[src/rtl/ffdiv_pkg.sv]
// Shared types, constants and field helpers for the iterative single-precision divider.
package ffdiv_pkg;

  localparam int BIAS = 127;
  localparam int EXP_MAX = 255;
  localparam logic [31:0] QNAN = 32'h7FC0_0000;

  typedef enum logic [1:0] {StIdle, StCalc, StRound, StDone} state_e;

  function automatic logic get_sign(input logic [31:0] op);
    return op[31];
  endfunction

  function automatic logic [7:0] get_exp(input logic [31:0] op);
    return op[30:23];
  endfunction

  function automatic logic [22:0] get_frac(input logic [31:0] op);
    return op[22:0];
  endfunction

endpackage

[src/rtl/ffdiv_if.sv]
// Operand/result bundle of the divider; master drives operands and start, slave returns the result.
interface ffdiv_if #(
  parameter int unsigned OPERAND_WIDTH     = 32,
  parameter int unsigned EXP_WIDTH         = 8,
  parameter int unsigned SIGNIFICAND_WIDTH = 24
);
  localparam int unsigned CountWidth = $clog2(OPERAND_WIDTH);

  logic [OPERAND_WIDTH-1:0]     op_1;
  logic [OPERAND_WIDTH-1:0]     op_2;
  logic                         div_start;
  logic                         sign;
  logic [EXP_WIDTH-1:0]         biased_exp;
  logic [SIGNIFICAND_WIDTH-2:0] fraction;
  logic                         div_ready;
  logic [CountWidth-1:0]        count;

  modport master (
    output op_1, op_2, div_start,
    input  sign, biased_exp, fraction, div_ready, count
  );

  modport slave (
    input  op_1, op_2, div_start,
    output sign, biased_exp, fraction, div_ready, count
  );
endinterface

[src/rtl/ffdiv_mant_iter.sv]
// Restoring mantissa division: one quotient bit per step, remainder/quotient/divisor registers.
module ffdiv_mant_iter #(
  parameter int unsigned SigW  = 24,
  parameter int unsigned QuotW = 26,
  parameter int unsigned CntW  = 5
) (
  input  logic             clk_i,
  input  logic             rst_i,
  input  logic             load_i,
  input  logic             step_i,
  input  logic [SigW:0]    dividend_i,
  input  logic [SigW-1:0]  divisor_i,
  input  logic [CntW-1:0]  bit_idx_i,
  output logic [QuotW-1:0] quot_o,
  output logic             sticky_o,
  output logic             rem_zero_next_o
);

  logic [SigW+1:0]  rem_q, rem_d, rem_step;
  logic [SigW-1:0]  dvs_q, dvs_d;
  logic [QuotW-1:0] quot_q, quot_d;
  logic             ge;

  always_comb begin
    ge       = rem_q >= {2'b00, dvs_q};
    rem_step = (ge ? rem_q - {2'b00, dvs_q} : rem_q) << 1;
    rem_d    = rem_q;
    dvs_d    = dvs_q;
    quot_d   = quot_q;
    if (load_i) begin
      rem_d  = {1'b0, dividend_i};
      dvs_d  = divisor_i;
      quot_d = '0;
    end else if (step_i) begin
      rem_d             = rem_step;
      // Bits are placed by position so an early exit leaves the tail at zero.
      quot_d[bit_idx_i] = ge;
    end
  end

  always_ff @(posedge clk_i or posedge rst_i) begin
    if (rst_i) begin
      rem_q  <= '0;
      dvs_q  <= '0;
      quot_q <= '0;
    end else begin
      rem_q  <= rem_d;
      dvs_q  <= dvs_d;
      quot_q <= quot_d;
    end
  end

  assign quot_o          = quot_q;
  assign sticky_o        = |rem_q;
  assign rem_zero_next_o = (rem_step == '0);

endmodule

[src/rtl/ffdiv_32bit_altr.sv]
// Iterative IEEE-754 single-precision divider: special-case decode, FSM, RNE rounding.
module ffdiv_32bit_altr
  import ffdiv_pkg::*;
#(
  parameter int unsigned OPERAND_WIDTH     = 32,
  parameter int unsigned EXP_WIDTH         = 8,
  parameter int unsigned SIGNIFICAND_WIDTH = 24,
  parameter int unsigned PRECISION_WIDTH   = SIGNIFICAND_WIDTH + 3
) (
  input logic   clk,
  input logic   rst,
  ffdiv_if.slave bus
);

  localparam int unsigned CntW = $clog2(OPERAND_WIDTH);
  localparam int unsigned QW   = PRECISION_WIDTH - 1;
  localparam int unsigned XW   = EXP_WIDTH + 2;
  localparam int unsigned SigW = SIGNIFICAND_WIDTH;

  state_e state_q, state_d;

  logic                 sign_q, sign_d;
  logic [EXP_WIDTH-1:0] bexp_q, bexp_d;
  logic [SigW-2:0]      frac_q, frac_d;
  logic                 ready_q, ready_d;
  logic [CntW-1:0]      count_q, count_d;
  logic signed [XW-1:0] exp_q, exp_d;

  logic [EXP_WIDTH-1:0] e1, e2;
  logic [SigW-2:0]      f1, f2;
  logic                 z1, z2, inf1, inf2, nan1, nan2;
  logic                 is_nan, is_inf, is_zero, special;
  logic [SigW-1:0]      ma, mb;
  logic                 a_lt_b;
  logic [SigW:0]        dividend;
  logic signed [XW-1:0] e1_s, e2_s, exp_pre;

  logic                 load, step, sticky, rem_zero_next;
  logic [CntW-1:0]      bit_idx;
  logic [QW-1:0]        quot;

  logic [SigW-1:0]      mant;
  logic                 round_up, carry;
  logic [SigW:0]        mant_r;
  logic signed [XW-1:0] exp_r;

  always_comb begin
    e1      = get_exp(bus.op_1);
    e2      = get_exp(bus.op_2);
    f1      = get_frac(bus.op_1);
    f2      = get_frac(bus.op_2);
    // Subnormals count as zero.
    z1      = (e1 == '0);
    z2      = (e2 == '0);
    inf1    = (e1 == '1) && (f1 == '0);
    inf2    = (e2 == '1) && (f2 == '0);
    nan1    = (e1 == '1) && (f1 != '0);
    nan2    = (e2 == '1) && (f2 != '0);
    is_nan  = nan1 | nan2 | (z1 & z2) | (inf1 & inf2);
    is_inf  = z2 | inf1;
    is_zero = z1 | inf2;
    special = is_nan | is_inf | is_zero;
    ma       = {1'b1, f1};
    mb       = {1'b1, f2};
    a_lt_b   = ma < mb;
    dividend = a_lt_b ? {ma, 1'b0} : {1'b0, ma};
    e1_s     = $signed({2'b00, e1});
    e2_s     = $signed({2'b00, e2});
    exp_pre  = e1_s - e2_s + (a_lt_b ? XW'(BIAS - 1) : XW'(BIAS));
  end

  assign load    = (state_q == StIdle) && bus.div_start && !special;
  assign step    = (state_q == StCalc);
  assign bit_idx = CntW'(QW - 1) - count_q;

  ffdiv_mant_iter #(
    .SigW (SigW),
    .QuotW(QW),
    .CntW (CntW)
  ) u_mant_iter (
    .clk_i          (clk),
    .rst_i          (rst),
    .load_i         (load),
    .step_i         (step),
    .dividend_i     (dividend),
    .divisor_i      (mb),
    .bit_idx_i      (bit_idx),
    .quot_o         (quot),
    .sticky_o       (sticky),
    .rem_zero_next_o(rem_zero_next)
  );

  // Round-to-nearest-even on {q[25:0], sticky}: q[1] is guard, q[0]|sticky the rest.
  always_comb begin
    mant     = quot[QW-1:2];
    round_up = quot[1] & (quot[0] | sticky | quot[2]);
    mant_r   = {1'b0, mant} + (SigW + 1)'(round_up);
    carry    = mant_r[SigW];
    exp_r    = exp_q + $signed({{(XW - 1){1'b0}}, carry});
  end

  always_ff @(posedge clk or posedge rst) begin
    if (rst) state_q <= StIdle;
    else     state_q <= state_d;
  end

  always_comb begin
    state_d = state_q;
    unique case (state_q)
      StIdle:  if (bus.div_start) state_d = special ? StDone : StCalc;
      StCalc:  if (rem_zero_next || count_q == CntW'(QW - 1)) state_d = StRound;
      StRound: state_d = StDone;
      StDone:  if (!bus.div_start) state_d = StIdle;
      default: state_d = StIdle;
    endcase
  end

  always_comb begin
    sign_d  = sign_q;
    bexp_d  = bexp_q;
    frac_d  = frac_q;
    ready_d = ready_q;
    count_d = count_q;
    exp_d   = exp_q;
    unique case (state_q)
      StIdle: begin
        if (bus.div_start) begin
          count_d = '0;
          ready_d = 1'b0;
          sign_d  = get_sign(bus.op_1) ^ get_sign(bus.op_2);
          exp_d   = exp_pre;
          if (is_nan) begin
            sign_d  = get_sign(QNAN);
            bexp_d  = get_exp(QNAN);
            frac_d  = get_frac(QNAN);
            ready_d = 1'b1;
          end else if (is_inf) begin
            bexp_d  = '1;
            frac_d  = '0;
            ready_d = 1'b1;
          end else if (is_zero) begin
            bexp_d  = '0;
            frac_d  = '0;
            ready_d = 1'b1;
          end
        end
      end
      StCalc: count_d = count_q + 1'b1;
      StRound: begin
        ready_d = 1'b1;
        if (exp_r >= XW'(EXP_MAX)) begin
          bexp_d = '1;
          frac_d = '0;
        end else if (exp_r <= 0) begin
          bexp_d = '0;
          frac_d = '0;
        end else begin
          bexp_d = exp_r[EXP_WIDTH-1:0];
          frac_d = carry ? mant_r[SigW-1:1] : mant_r[SigW-2:0];
        end
      end
      default: ;
    endcase
  end

  always_ff @(posedge clk or posedge rst) begin
    if (rst) begin
      sign_q  <= 1'b0;
      bexp_q  <= '0;
      frac_q  <= '0;
      ready_q <= 1'b0;
      count_q <= '0;
      exp_q   <= '0;
    end else begin
      sign_q  <= sign_d;
      bexp_q  <= bexp_d;
      frac_q  <= frac_d;
      ready_q <= ready_d;
      count_q <= count_d;
      exp_q   <= exp_d;
    end
  end

  assign bus.sign       = sign_q;
  assign bus.biased_exp = bexp_q;
  assign bus.fraction   = frac_q;
  assign bus.div_ready  = ready_q;
  assign bus.count      = count_q;

endmodule

[src/flat_wrapper.sv]
// flat-port wrapper written by rule: the top's interface ports become plain ports
module ffdiv_32bit_altr_flat import ffdiv_pkg::*;
#(
  parameter int unsigned OPERAND_WIDTH     = 32,
  parameter int unsigned EXP_WIDTH         = 8,
  parameter int unsigned SIGNIFICAND_WIDTH = 24,
  parameter int unsigned PRECISION_WIDTH   = SIGNIFICAND_WIDTH + 3
)
  (clk, rst, bus_op_1, bus_op_2, bus_div_start, bus_sign, bus_biased_exp, bus_fraction, bus_div_ready, bus_count);
  ffdiv_if #(.OPERAND_WIDTH(OPERAND_WIDTH), .EXP_WIDTH(EXP_WIDTH), .SIGNIFICAND_WIDTH(SIGNIFICAND_WIDTH)) bus_i ();
  input logic clk;
  input logic rst;
  input wire logic [$bits(bus_i.op_1)-1:0] bus_op_1;
  input wire logic [$bits(bus_i.op_2)-1:0] bus_op_2;
  input wire logic [$bits(bus_i.div_start)-1:0] bus_div_start;
  output wire logic [$bits(bus_i.sign)-1:0] bus_sign;
  output wire logic [$bits(bus_i.biased_exp)-1:0] bus_biased_exp;
  output wire logic [$bits(bus_i.fraction)-1:0] bus_fraction;
  output wire logic [$bits(bus_i.div_ready)-1:0] bus_div_ready;
  output wire logic [$bits(bus_i.count)-1:0] bus_count;
  assign bus_i.op_1 = bus_op_1;
  assign bus_i.op_2 = bus_op_2;
  assign bus_i.div_start = bus_div_start;
  assign bus_sign = bus_i.sign;
  assign bus_biased_exp = bus_i.biased_exp;
  assign bus_fraction = bus_i.fraction;
  assign bus_div_ready = bus_i.div_ready;
  assign bus_count = bus_i.count;
  ffdiv_32bit_altr #(.OPERAND_WIDTH(OPERAND_WIDTH), .EXP_WIDTH(EXP_WIDTH), .SIGNIFICAND_WIDTH(SIGNIFICAND_WIDTH), .PRECISION_WIDTH(PRECISION_WIDTH)) u_core (.clk(clk), .rst(rst), .bus(bus_i));
endmodule
[config.mk]
export PLATFORM = asap7
export DESIGN_NAME = ffdiv_32bit_altr_flat
export DESIGN_NICKNAME = d
export VERILOG_FILES = /design/src/rtl/ffdiv_pkg.sv /design/src/rtl/ffdiv_if.sv /design/src/rtl/ffdiv_mant_iter.sv /design/src/rtl/ffdiv_32bit_altr.sv /design/src/flat_wrapper.sv
export SDC_FILE = /design/constraint.sdc
export NUM_CORES = 1
export LEC_CHECK = 0
export BUFFER_PORTS_ARGS = -buffer_cell BUFx2_ASAP7_75t_R
export CAP_MARGIN = 10
export CORE_MARGIN = 2.5
export CORE_UTILIZATION = 37
export CORNER = TC
export DETAILED_ROUTE_END_ITERATION = 10
export GPL_ROUTABILITY_DRIVEN = 1
export GPL_TIMING_DRIVEN = 1
export RECOVER_POWER = 25
export SLEW_MARGIN = 40
export SYNTH_ARGS = -nofsm -noshare
export SYNTH_HDL_FRONTEND = slang
export SYNTH_HIERARCHICAL = 1
export SYNTH_MINIMUM_KEEP_SIZE = 0
export SYNTH_SLANG_ARGS = --single-unit
[constraint.sdc]
# times in ps, capacitances in fF
create_clock -name clk -period 570 [get_ports clk]
set_input_delay 171 -clock clk [delete_from_list [all_inputs] [get_ports clk]]
set_output_delay 171 -clock clk [all_outputs]
set_load 1 [all_outputs]
==> results of run 1 <==
where the power goes:
group          switching (mW)  internal, mW
Clock                   0.128         0.143
Sequential              0.112         0.377
Combinational           0.846         0.927
Total                    1.09          1.45
worst max path at each step:
stage	startpoint	endpoint	slack (ps)	cells past startpoint
2_1_floorplan	bus_op_2[23]	u_core/exp_q[7]$_DFFE_PP0P_	-30	18
3_3_place_gp	bus_op_2[23]	u_core/exp_q[7]$_DFFE_PP0P_	-54	19
3_5_place_dp	bus_op_2[23]	u_core/exp_q[7]$_DFFE_PP0P_	-60	19
4_1_cts	u_core/u_mant_iter/dvs_q[0]$_DFFE_PP0P_	u_core/state_q[1]$_DFFE_PP0P_	0.4	17
5_1_grt	u_core/u_mant_iter/dvs_q[0]$_DFFE_PP0P_	u_core/state_q[1]$_DFFE_PP0P_	-13	17
6_report	u_core/u_mant_iter/dvs_q[0]$_DFFE_PP0P_	u_core/state_q[1]$_DFFE_PP0P_	3	18
flip-flops by register name, indices dropped and copies added (netlist names):
signal,flops
u_core/bus.biased_exp,8
u_core/bus.count,5
u_core/bus.div_ready,1
u_core/bus.fraction,23
u_core/bus.sign,1
u_core/exp_q,10
u_core/state_q,2
u_core/u_mant_iter/dvs_q,24
u_core/u_mant_iter/quot_o,26
u_core/u_mant_iter/rem_q,26
logic make-up after synthesis:
family                   after synthesis  share of synthesized area (%)
AO/OA/AOI/OAI                        360                           25.4
flip-flops                           126                           30.0
XOR/XNOR                             105                           10.7
other                                  2                         0.0549
buffers and inverters                243                           8.32
AND/OR/NAND/NOR                      410                           23.7
adder cells (fa/ha/maj)               18                           1.85
routing by layer:
layer / share of wire (%) / vias up / GRT usage (%)
M1: - / 4738 / -
M2: 40 / 7069 / 16.8
M3: 47 / 668 / 14.2
M4: 10 / 83 / 3.06
M5: 2.4 / 0 / 1.47
M6: 0 / 0 / 0
M7: 0 / - / 0
worst register-to-register path: cells and delay by family, from the launching register on:
kind / cells / stage delay, ps
DFF: 1 / 60
AOI/OAI and AO/OA: 6 / 144
buffers and inverters: 4 / 78
adders and majority gates: 2 / 67
and+or+nand+nor: 6 / 196
metrics by stage:
stage | power [mW] | setup slack, ps | hold slack, ps | instances | cell area, sq um
after global placement | 2.23 | -54.1 | 56.7 | 1653 | 178
final | 2.53 | 3.27 | 57.1 | 1692 | 184
after detailed placement | 2.24 | -60.1 | 57.4 | 1653 | 178
after global routing | 2.62 | -12.8 | 59.0 | 1692 | 184
after floorplan | 1.98 | -29.9 | 54.8 | 1389 | 165
after CTS | 2.52 | 0.415 | 57.2 | 1688 | 184
cell type report:
cell class / count / area (sq um)
tie cells: 127 / 5.55
clock inverters: 13 / 1.52
repair buffers: 187 / 15.4
multi-input cells: 893 / 98.2
well taps: 152 / 4.43
clock buffers: 18 / 3.57
flip-flops and latches: 126 / 47.8
inverters: 176 / 7.86
fillers: 2244 / 240
layout by cell type, fill, tap and decap left out, types with 53 or more instances in the layout:
cell type / synthesis / final
INVx1: 175 / 173
TIEHIx1: 2 / 127
DFFASRHQNx1: 126 / 126
AO21x1: 114 / 114
BUFx2: 49 / 104
NAND2x1: 77 / 77
BUFx3: 10 / 74
XNOR2x2: 72 / 72
OA21x2: 65 / 65
AND3x1: 62 / 61
AND2x2: 56 / 56
NOR2x1: 53 / 53
what timing repair did:
| action | CTS | global route |
|---|---|---|
| setup buffers | 4 | 2 |
| resized for setup | 0 | 1 |
| setup endpoints to repair | 1 | 1 |
| pin swaps | 2 | 13 |
| endpoints found under the hold margin | 0 | 0 |
| gates cloned | 0 | 0 |
==> results_dict.tcl, run 1 <==
set metrics [dict create \
    cp_num_buf_inv 4 \
    netlist_instances 1264 \
    worstMarginPinSlew_ps 435 \
    place.gp.congestion 0.572 \
    slew_violations 51 \
    route.detailed.drc 0 \
    postLayoutCoreUtil_pct 43.4 \
    yosys_warnings 34 \
    drv_cap 1 \
    r2r_cells 18 \
    ir_worst_vdd_mv 4.13 \
    drive_gt1_share_pct 36.8 \
    clock-sinks 126 \
    fin_crit_ps 567 \
    via_count 12600 \
    power.density_mw_per_mm2 13700 \
    synth_commonest_cells "175 x INVx1, 126 x DFFASRHQNx1, 114 x AO21x1" \
    area_delta_synth_final_pct 15.7 \
    timing.fmax_ghz 1.76 \
    cts_buffer_depth 2 \
    clk_pin_slew_ps 16 \
    worstPathRequired_ps 637 \
    criticalPathCategory "reg2reg" \
    clkLatencyLatePin_ps 89 \
    cts_root_buf "BUFx4" \
    synth_top_area_cell "DFFASRHQNx1" \
    crit_path_max_incr_delay_ps 60 \
    ys_types 48 \
    drtIter0Drc 300 \
    m4WireLength_um 422 \
    finalHoldViolCount 0 \
    crit_chain "INVx1, AND2x2, FAx1, MAJx2, OA211x2, OA21x2, OR4x1, BUFx6f, BUFx3, BUFx3, AND3x2, AND3x1, OA31x2, AND5x1, AND4x2, OAI21x1, OAI21x1, AO32x1" \
    async_flop_share_pct 100 \
    wl_per_cell_um 2.45 \
    start_util_pct 37.5 \
    cts_tree "done" \
    worstSetupEndpointType "flop" \
    postCtsHoldBufs 0 \
    hp-class "reg2reg" \
    critPathTopFamily "simple AND/OR/NAND/NOR gates" \
    grt.overflow.total 0 \
    diodes 0 \
    status "finished with violations" \
    r2r_end "u_core/state_q[1]$_DFFE_PP0P_" \
    grt_setup_unrepaired "true" \
    whs_path_depth 1 \
    cp-start-kind "flop" \
    h-tree-depth 4 \
    m2Wirelength_um 1670 \
    grt_max_degree 51 \
    syn_area_sq_um 159 \
    min_to "u_core/bus.fraction[21]$_DFFE_PP0P_" \
    synthTopCellsByArea "DFFASRHQNx1 30%, XNOR2x2 7.2%, AO21x1 6.3%" \
    worstReg2RegStart "u_core/u_mant_iter/dvs_q[0]$_DFFE_PP0P_" \
    reg2reg_slack_ps 3 \
    yosysMostFrequentCell "INVx1" \
    die_x_um 25.8 \
    synth_seq_cells 126 \
    leakage_nw 136 \
    hp-start "u_core/bus.fraction[21]$_DFFE_PP0P_" \
    period_share_pct 99.4 \
    setup_tns_ps 0 \
    grt_pass1_wl_um 6240 \
    drtPass1Iterations 4 \
    fp.dieArea_sq_um 663 \
    port_buffers 104 \
    grt_usage_pct 7.30 \
    coreArea_sq_um 424 \
    crit_fanout 7 \
    nets 1603 \
    m3RoutedLength_um 1960 \
    violations "capacitance limit, slew limit" \
    hpwl_um 3320 \
    worstPathArrival_ps 634 \
    synth_ff_type "DFFASRHQNx1" \
    io_pins 105 \
    clock-skew-final_ps 7.08 \
    synth_top_area_share_pct 30.0 \
    die_height_um 25.8 \
    rows 76 \
    drtAntennaViolNets 0 \
    avgSynthCellArea_sq_um 0.126 \
    grt_pass1_vias 11100 \
    routed_wirelength_um 4150 \
    ys_seq_area_share_pct 30.0 \
    finalSetupViolCount 0 \
    vias_per_cell 7.42 \
    cts_buffers 17 \
    max_slew_margin_pct -36.1 \
    critPathSlowestCell "DFFASRHQNx1" \
]
(Power assumes the default switching activity.)
==> run 2, diff against run 1 <==
--- a/config.mk
+++ b/config.mk
@@ -6,13 +6,14 @@
 export NUM_CORES = 1
 export LEC_CHECK = 0
 export BUFFER_PORTS_ARGS = -buffer_cell BUFx2_ASAP7_75t_R
-export CAP_MARGIN = 10
+export CAP_MARGIN = 15
 export CORE_MARGIN = 2.5
-export CORE_UTILIZATION = 37
+export CORE_UTILIZATION = 55
 export CORNER = TC
 export DETAILED_ROUTE_END_ITERATION = 10
 export GPL_ROUTABILITY_DRIVEN = 1
 export GPL_TIMING_DRIVEN = 1
+export PLACE_DENSITY = 0.79
 export RECOVER_POWER = 25
 export SLEW_MARGIN = 40
 export SYNTH_ARGS = -nofsm -noshare
==> constraint.sdc (replaced) <==
# times in ps, capacitances in fF
create_clock -name clk -period 570 [get_ports clk]
set_input_delay 171 -clock clk [delete_from_list [all_inputs] [get_ports clk]]
set_output_delay 171 -clock clk [all_outputs]
set_load 10 [all_outputs]
==> run 2 against run 1 <==
The flow finishes with violations (slew limit, setup timing). Power increased by 1.9%. Hold slack better by 0.69 ps. Routed wire length down 7.5%. First-iteration DRC count is 5.0% lower. Non-clock buffer count is 17 lower. Sequential power about the same. Cell count decreased by 2.6%. Clock power increased by 6%. Largest cell class unchanged.
==> results_dict.tcl, run 2 (synthesis results as in run 1) <==
set metrics [dict create \
    via_count 12600 \
    vias_per_cell 7.62 \
    worstMarginPinSlew_ps 422 \
    r2r_end "u_core/state_q[1]$_DFFE_PP0P_" \
    hp-class "reg2reg" \
    p_total_mw 2.58 \
    drive_gt1_share_pct 36.2 \
    finalSetupViolCount 1 \
    fp.dieArea_sq_um 485 \
    drtPass1Iterations 4 \
    cp-start-kind "flop" \
    use_m4_pct 3.71 \
    critPathTopFamily "simple AND/OR/NAND/NOR gates" \
    period_share_pct 101 \
    critPathSlowestCell "DFFASRHQNx1" \
    cts_buffer_depth 2 \
    route.detailed.drc 0 \
    fin_area_sq_um 183 \
    dp_slack_ps -62.1 \
    grt_pass1_wl_um 5890 \
    ir_worst_vdd_mv 5.13 \
    worstPathArrival_ps 637 \
    worstSetupEndpointType "flop" \
    clk_pin_slew_ps 17 \
    r2r_cells 17 \
    nets 1586 \
    worst-path-stages 17 \
    register_area_sq_um 47.8 \
    cts_buffers 17 \
    max_slew_margin_pct -32.0 \
    final.setup.worst_slack_ps -3.15 \
    leakage_nw 134 \
    final_cell_mix "173 x INVx1, 127 x TIEHIx1, 126 x DFFASRHQNx1" \
    clock-sinks 126 \
    grt.overflow.total 0 \
    drv_cap 0 \
    fin_crit_ps 573 \
    power.density_mw_per_mm2 14100 \
    drtAntennaViolNets 0 \
    criticalPathCategory "reg2reg" \
    grt.m2_usage_pct 20.9 \
    violations "slew limit, setup timing" \
    finalHoldViolCount 0 \
    grt_usage_pct 9.37 \
    hpwl_um 3070 \
    crit_path_max_incr_delay_ps 62 \
    clock-skew-final_ps 7.98 \
    fillerInstances 1589 \
    whs_path_depth 1 \
    status "finished with violations" \
    rows 62 \
    cp_num_buf_inv 2 \
    dpl.cell_count 1614 \
    cts_root_buf "BUFx4" \
    clkLatencyLatePin_ps 87 \
    timing.fmax_ghz 1.74 \
    worstReg2RegStart "u_core/u_mant_iter/dvs_q[0]$_DFFE_PP0P_" \
    wl_per_cell_um 2.33 \
    final_common_cell "INVx1" \
    dpl_cell_area_sq_um 177 \
    slew_violations 51 \
    reg2reg_slack_ps -3 \
    die_x_um 22.0 \
    io_pins 105 \
    final_cell_count_no_fill 1648 \
    coreArea_sq_um 284 \
    h-tree-depth 4 \
    drtIter0Drc 285 \
    crit_chain "INVx1, AND2x2, FAx1, MAJx2, OA211x2, OA21x2, OR4x2, BUFx6f, AND3x1, XNOR2x2, OA211x2, AND4x1, AND5x1, AND4x2, OAI21x1, OAI21x1, AO32x1" \
    die_height_um 22.0 \
    m3_usage_pct 19.1 \
    multiInputGateArea_sq_um 98.2 \
    routed_wirelength_um 3840 \
    diodes 0 \
    start_util_pct 56.1 \
    grt_pass1_vias 11200 \
    grt_max_degree 51 \
    min_to "u_core/bus.sign$_DFFE_PP0P_" \
    hp-start "u_core/bus.sign$_DFFE_PP0P_" \
    grt_setup_unrepaired "true" \
    grt.busiest_layer "M2" \
    crit_fanout 5 \
    place.gp.congestion 0.617 \
    port_buffers 104 \
    worstPathRequired_ps 634 \
    cts_tree "done" \
    area_delta_synth_final_pct 14.8 \
]
## run 2: routing by layer
layer  routed length [um]  vias up  share of wire (%)
M3                   1880      928                 49
M7                      0        -                  0
M2                   1340     6855                 35
M1                      -     4707                  -
M4                    537       74                 14
M6                      0        0                  0
M5                     79        0                2.1
## run 2: repair_timing
action / CTS / global route
resized for setup: 1 / 2
setup endpoints to repair: 1 / 2
setup buffers: 0 / 1
hold buffers: 0 / 0
gates cloned: 0 / 1
pin swaps: 0 / 13
## run 2: how the worst max path moves through the flow
stage                                             from                       endpoint  slack [ps]
2_1_floorplan                             bus_op_2[23]    u_core/exp_q[7]$_DFFE_PP0P_         -30
3_3_place_gp                              bus_op_2[23]    u_core/exp_q[7]$_DFFE_PP0P_         -52
3_5_place_dp                              bus_op_2[23]    u_core/exp_q[7]$_DFFE_PP0P_         -62
4_1_cts        u_core/u_mant_iter/dvs_q[0]$_DFFE_PP0P_  u_core/state_q[1]$_DFFE_PP0P_           1
5_1_grt        u_core/u_mant_iter/dvs_q[0]$_DFFE_PP0P_  u_core/state_q[1]$_DFFE_PP0P_         -17
6_report       u_core/u_mant_iter/dvs_q[0]$_DFFE_PP0P_  u_core/state_q[1]$_DFFE_PP0P_          -3
## run 2: per-stage QoR
step	utilization [%]	hold WS (ps)	setup TNS [ps]
finish	64.4	57.8	-3.15
global route	64.4	58.5	-17.0
CTS	64.4	56.9	0
detailed placement	62.2	57.4	-170
global placement	62.2	57.4	-138
floorplan	-	54.8	-70.2
## run 2: power breakdown
group / internal (mW) / switching [mW] / leakage, nW / total (mW)
Clock: 0.162 / 0.125 / 7.58 / 0.287
Sequential: 0.378 / 0.112 / 20.7 / 0.490
Combinational: 0.903 / 0.903 / 106 / 1.81
## run 2: layout make-up
class                           instances  area share (%)
Timing Repair Buffer                  170            7.50
Clock buffer                           21            2.27
Inverter                              176            4.30
Tie cell                              127            3.04
Multi-Input combinational cell        893            53.7
Sequential cell                       126            26.1
Clock inverter                         11            1.07
Tap cell                              124            1.98
==> run 3, diff against run 2 <==
--- a/config.mk
+++ b/config.mk
@@ -15,6 +15,7 @@
 export GPL_TIMING_DRIVEN = 1
 export PLACE_DENSITY = 0.79
 export RECOVER_POWER = 25
+export SETUP_SLACK_MARGIN = 20.0
 export SLEW_MARGIN = 40
 export SYNTH_ARGS = -nofsm -noshare
 export SYNTH_HDL_FRONTEND = slang
==> run 3 against run 2 <==
Flip-flop and latch count stayed put. Fmax is 2.6% higher. Global-route usage hardly changed. Sequential share of layout area hardly changed. Non-clock buffer count is 1 higher. Critical endpoint unchanged. The flow finishes with violations (slew limit). Critical path type unchanged. Worst setup slack better by 15 ps. Cell count hardly changed. First-iteration DRC count is 14% higher.
==> results_dict.tcl, run 3 (synthesis results as in run 1) <==
set metrics [dict create \
    status "finished with violations" \
    violations "slew limit" \
    period_share_pct 98.0 \
    worstReg2RegStart "u_core/u_mant_iter/dvs_q[0]$_DFFE_PP0P_" \
    drtPass1Iterations 4 \
    worstSetupEndpointType "flop" \
    endpoint "u_core/state_q[1]$_DFFE_PP0P_" \
    grt_usage_pct 9.38 \
    clock-skew-final_ps 7.74 \
    m2Wirelength_um 1350 \
    leakage_nw 134 \
    m4WireLength_um 528 \
    vias_per_cell 7.61 \
    hp-class "reg2reg" \
    max_slew_margin_pct -31.7 \
    worstPathRequired_ps 633 \
    fillerInstances 1585 \
    fin_crit_ps 559 \
    m3_usage_pct 19.1 \
    postCtsHoldBufs 0 \
    p_total_mw 2.59 \
    cts_buffers 17 \
    reg2reg_slack_ps 11 \
    grt_pass1_vias 11300 \
    grt_pass1_wl_um 5900 \
    h-tree-depth 4 \
    area_delta_synth_final_pct 14.9 \
    nets 1587 \
    power.density_mw_per_mm2 14100 \
    grt.m2_usage_pct 21.0 \
    final_common_cell "INVx1" \
    route.detailed.drc 0 \
    fp.dieArea_sq_um 485 \
    grt_max_degree 51 \
    port_buffers 104 \
    timing.fmax_ghz 1.79 \
    dp_slack_ps -62.1 \
    hpwl_um 3070 \
    final_cell_mix "173 x INVx1, 127 x TIEHIx1, 126 x DFFASRHQNx1" \
    m3RoutedLength_um 1880 \
    worstMarginPinSlew_ps 421 \
    clock-sinks 126 \
    use_m4_pct 3.70 \
    die_x_um 22.0 \
    criticalPathCategory "reg2reg" \
    finalHoldViolCount 0 \
    ir_worst_vdd_mv 5.23 \
    grt.overflow.total 0 \
    slew_violations 51 \
    die_height_um 22.0 \
    critPathSlowestCell "DFFASRHQNx1" \
    grt_setup_unrepaired "true" \
    drtAntennaViolNets 0 \
    cts_root_buf "BUFx4" \
    diodes 0 \
    routed_wirelength_um 3840 \
    cts_buffer_depth 2 \
    r2r_cells 17 \
    rows 62 \
    crit_fanout 6 \
    via_count 12500 \
    coreArea_sq_um 284 \
    clk_pin_slew_ps 17 \
    clkLatencyLatePin_ps 87 \
    crit_path_max_incr_delay_ps 62 \
    start_util_pct 56.1 \
    place.gp.congestion 0.617 \
    final.setup.worst_slack_ps 11.4 \
    finalSetupViolCount 0 \
    io_pins 105 \
    drtIter0Drc 326 \
    cp-start-kind "flop" \
    worstPathArrival_ps 622 \
    grt.busiest_layer "M2" \
    cts_tree "done" \
    r2r_end "u_core/state_q[1]$_DFFE_PP0P_" \
    drv_cap 0 \
    crit_chain "INVx1, AND2x2, FAx1, MAJx2, OA211x2, OA21x2, OR4x1, BUFx6f, AND3x1, XNOR2x2, OA211x2, AND4x1, AND5x1, AND4x2, OAI21x1, OAI21x1, AO32x1" \
    drive_gt1_share_pct 36.1 \
    wl_per_cell_um 2.33 \
    crit_start "u_core/u_mant_iter/dvs_q[0]$_DFFE_PP0P_" \
]
[run 3: changes by cell type in the layout (fill, tap and decap cells not counted)]
cell	before	now
BUFx3	60	61
OR4x1	16	17
BUFx2	104	103
OR4x2	1	0
BUFx12f	0	1
[run 3: metal layers]
metal,vias up,share of wire (%)
M3,896,49
M4,60,14
M2,6877,35
M7,-,0
M1,4710,-
M5,0,2.0
M6,0,0
[run 3: where the power goes]
part | internal (mW) | total (mW) | switching, mW
sequential | 0.378 | 0.489 | 0.112
combinational | 0.906 | 1.81 | 0.905
clock | 0.162 | 0.287 | 0.125
[run 3: how the worst min path moves through the flow]
stage | start | endpoint | cells after the start
final | u_core/bus.sign$_DFFE_PP0P_ | u_core/bus.sign$_DFFE_PP0P_ | 1
after global routing | u_core/bus.sign$_DFFE_PP0P_ | u_core/bus.sign$_DFFE_PP0P_ | 1
after CTS | u_core/bus.sign$_DFFE_PP0P_ | u_core/bus.sign$_DFFE_PP0P_ | 1
after detailed placement | u_core/bus.sign$_DFFE_PP0P_ | u_core/bus.sign$_DFFE_PP0P_ | 1
after global placement | u_core/bus.biased_exp[3]$_DFFE_PP0P_ | u_core/bus.biased_exp[3]$_DFFE_PP0P_ | 1
after floorplan | u_core/bus.sign$_DFFE_PP0P_ | u_core/bus.sign$_DFFE_PP0P_ | 1
[run 3: repair_timing]
item,in CTS,in global routing
cloned,0,0
endpoints found under the setup margin,2,5
setup buffers,2,1
pin swaps,12,8
gates resized for setup,1,4
[run 3: critical path, delay by kind of cell, from the launching register on]
| family | cells | cell delay [ps] |
|---|---|---|
| and+or+nand+nor | 6 | 192 |
| adders and majority gates | 2 | 61 |
| xor gates and xnor gates | 1 | 31 |
| buffers and inverters | 2 | 44 |
| AOI/OAI and AO/OA | 6 | 144 |
| DFF | 1 | 62 |
[run 3: layout make-up]
type	instances	area [sq um]	share of cell area [%]
clock inverters	11	1.95	1.07
inverters	176	7.86	4.29
clock buffers	21	4.16	2.27
multi-input cells	893	98.2	53.6
flip-flops and latches	126	47.8	26.1
tie cells	127	5.55	3.03
repair buffers	171	14.0	7.64
well taps	124	3.62	1.97
[run 3: metrics by stage]
| stage | std cells | instance area, sq um | TNS [ps] | utilization, % | hold slack, ps |
|---|---|---|---|---|---|
| 6_report | 1649 | 183 | 0 | 64.5 | 57.8 |
| 5_1_grt | 1649 | 183 | -2.89 | 64.5 | 58.5 |
| 4_1_cts | 1648 | 183 | 0 | 64.4 | 56.9 |
| 3_5_place_dp | 1614 | 177 | -170 | 62.2 | 57.4 |
| 3_3_place_gp | 1614 | 177 | -138 | 62.2 | 57.4 |
| 2_1_floorplan | 1389 | 165 | -70.2 | - | 54.8 |
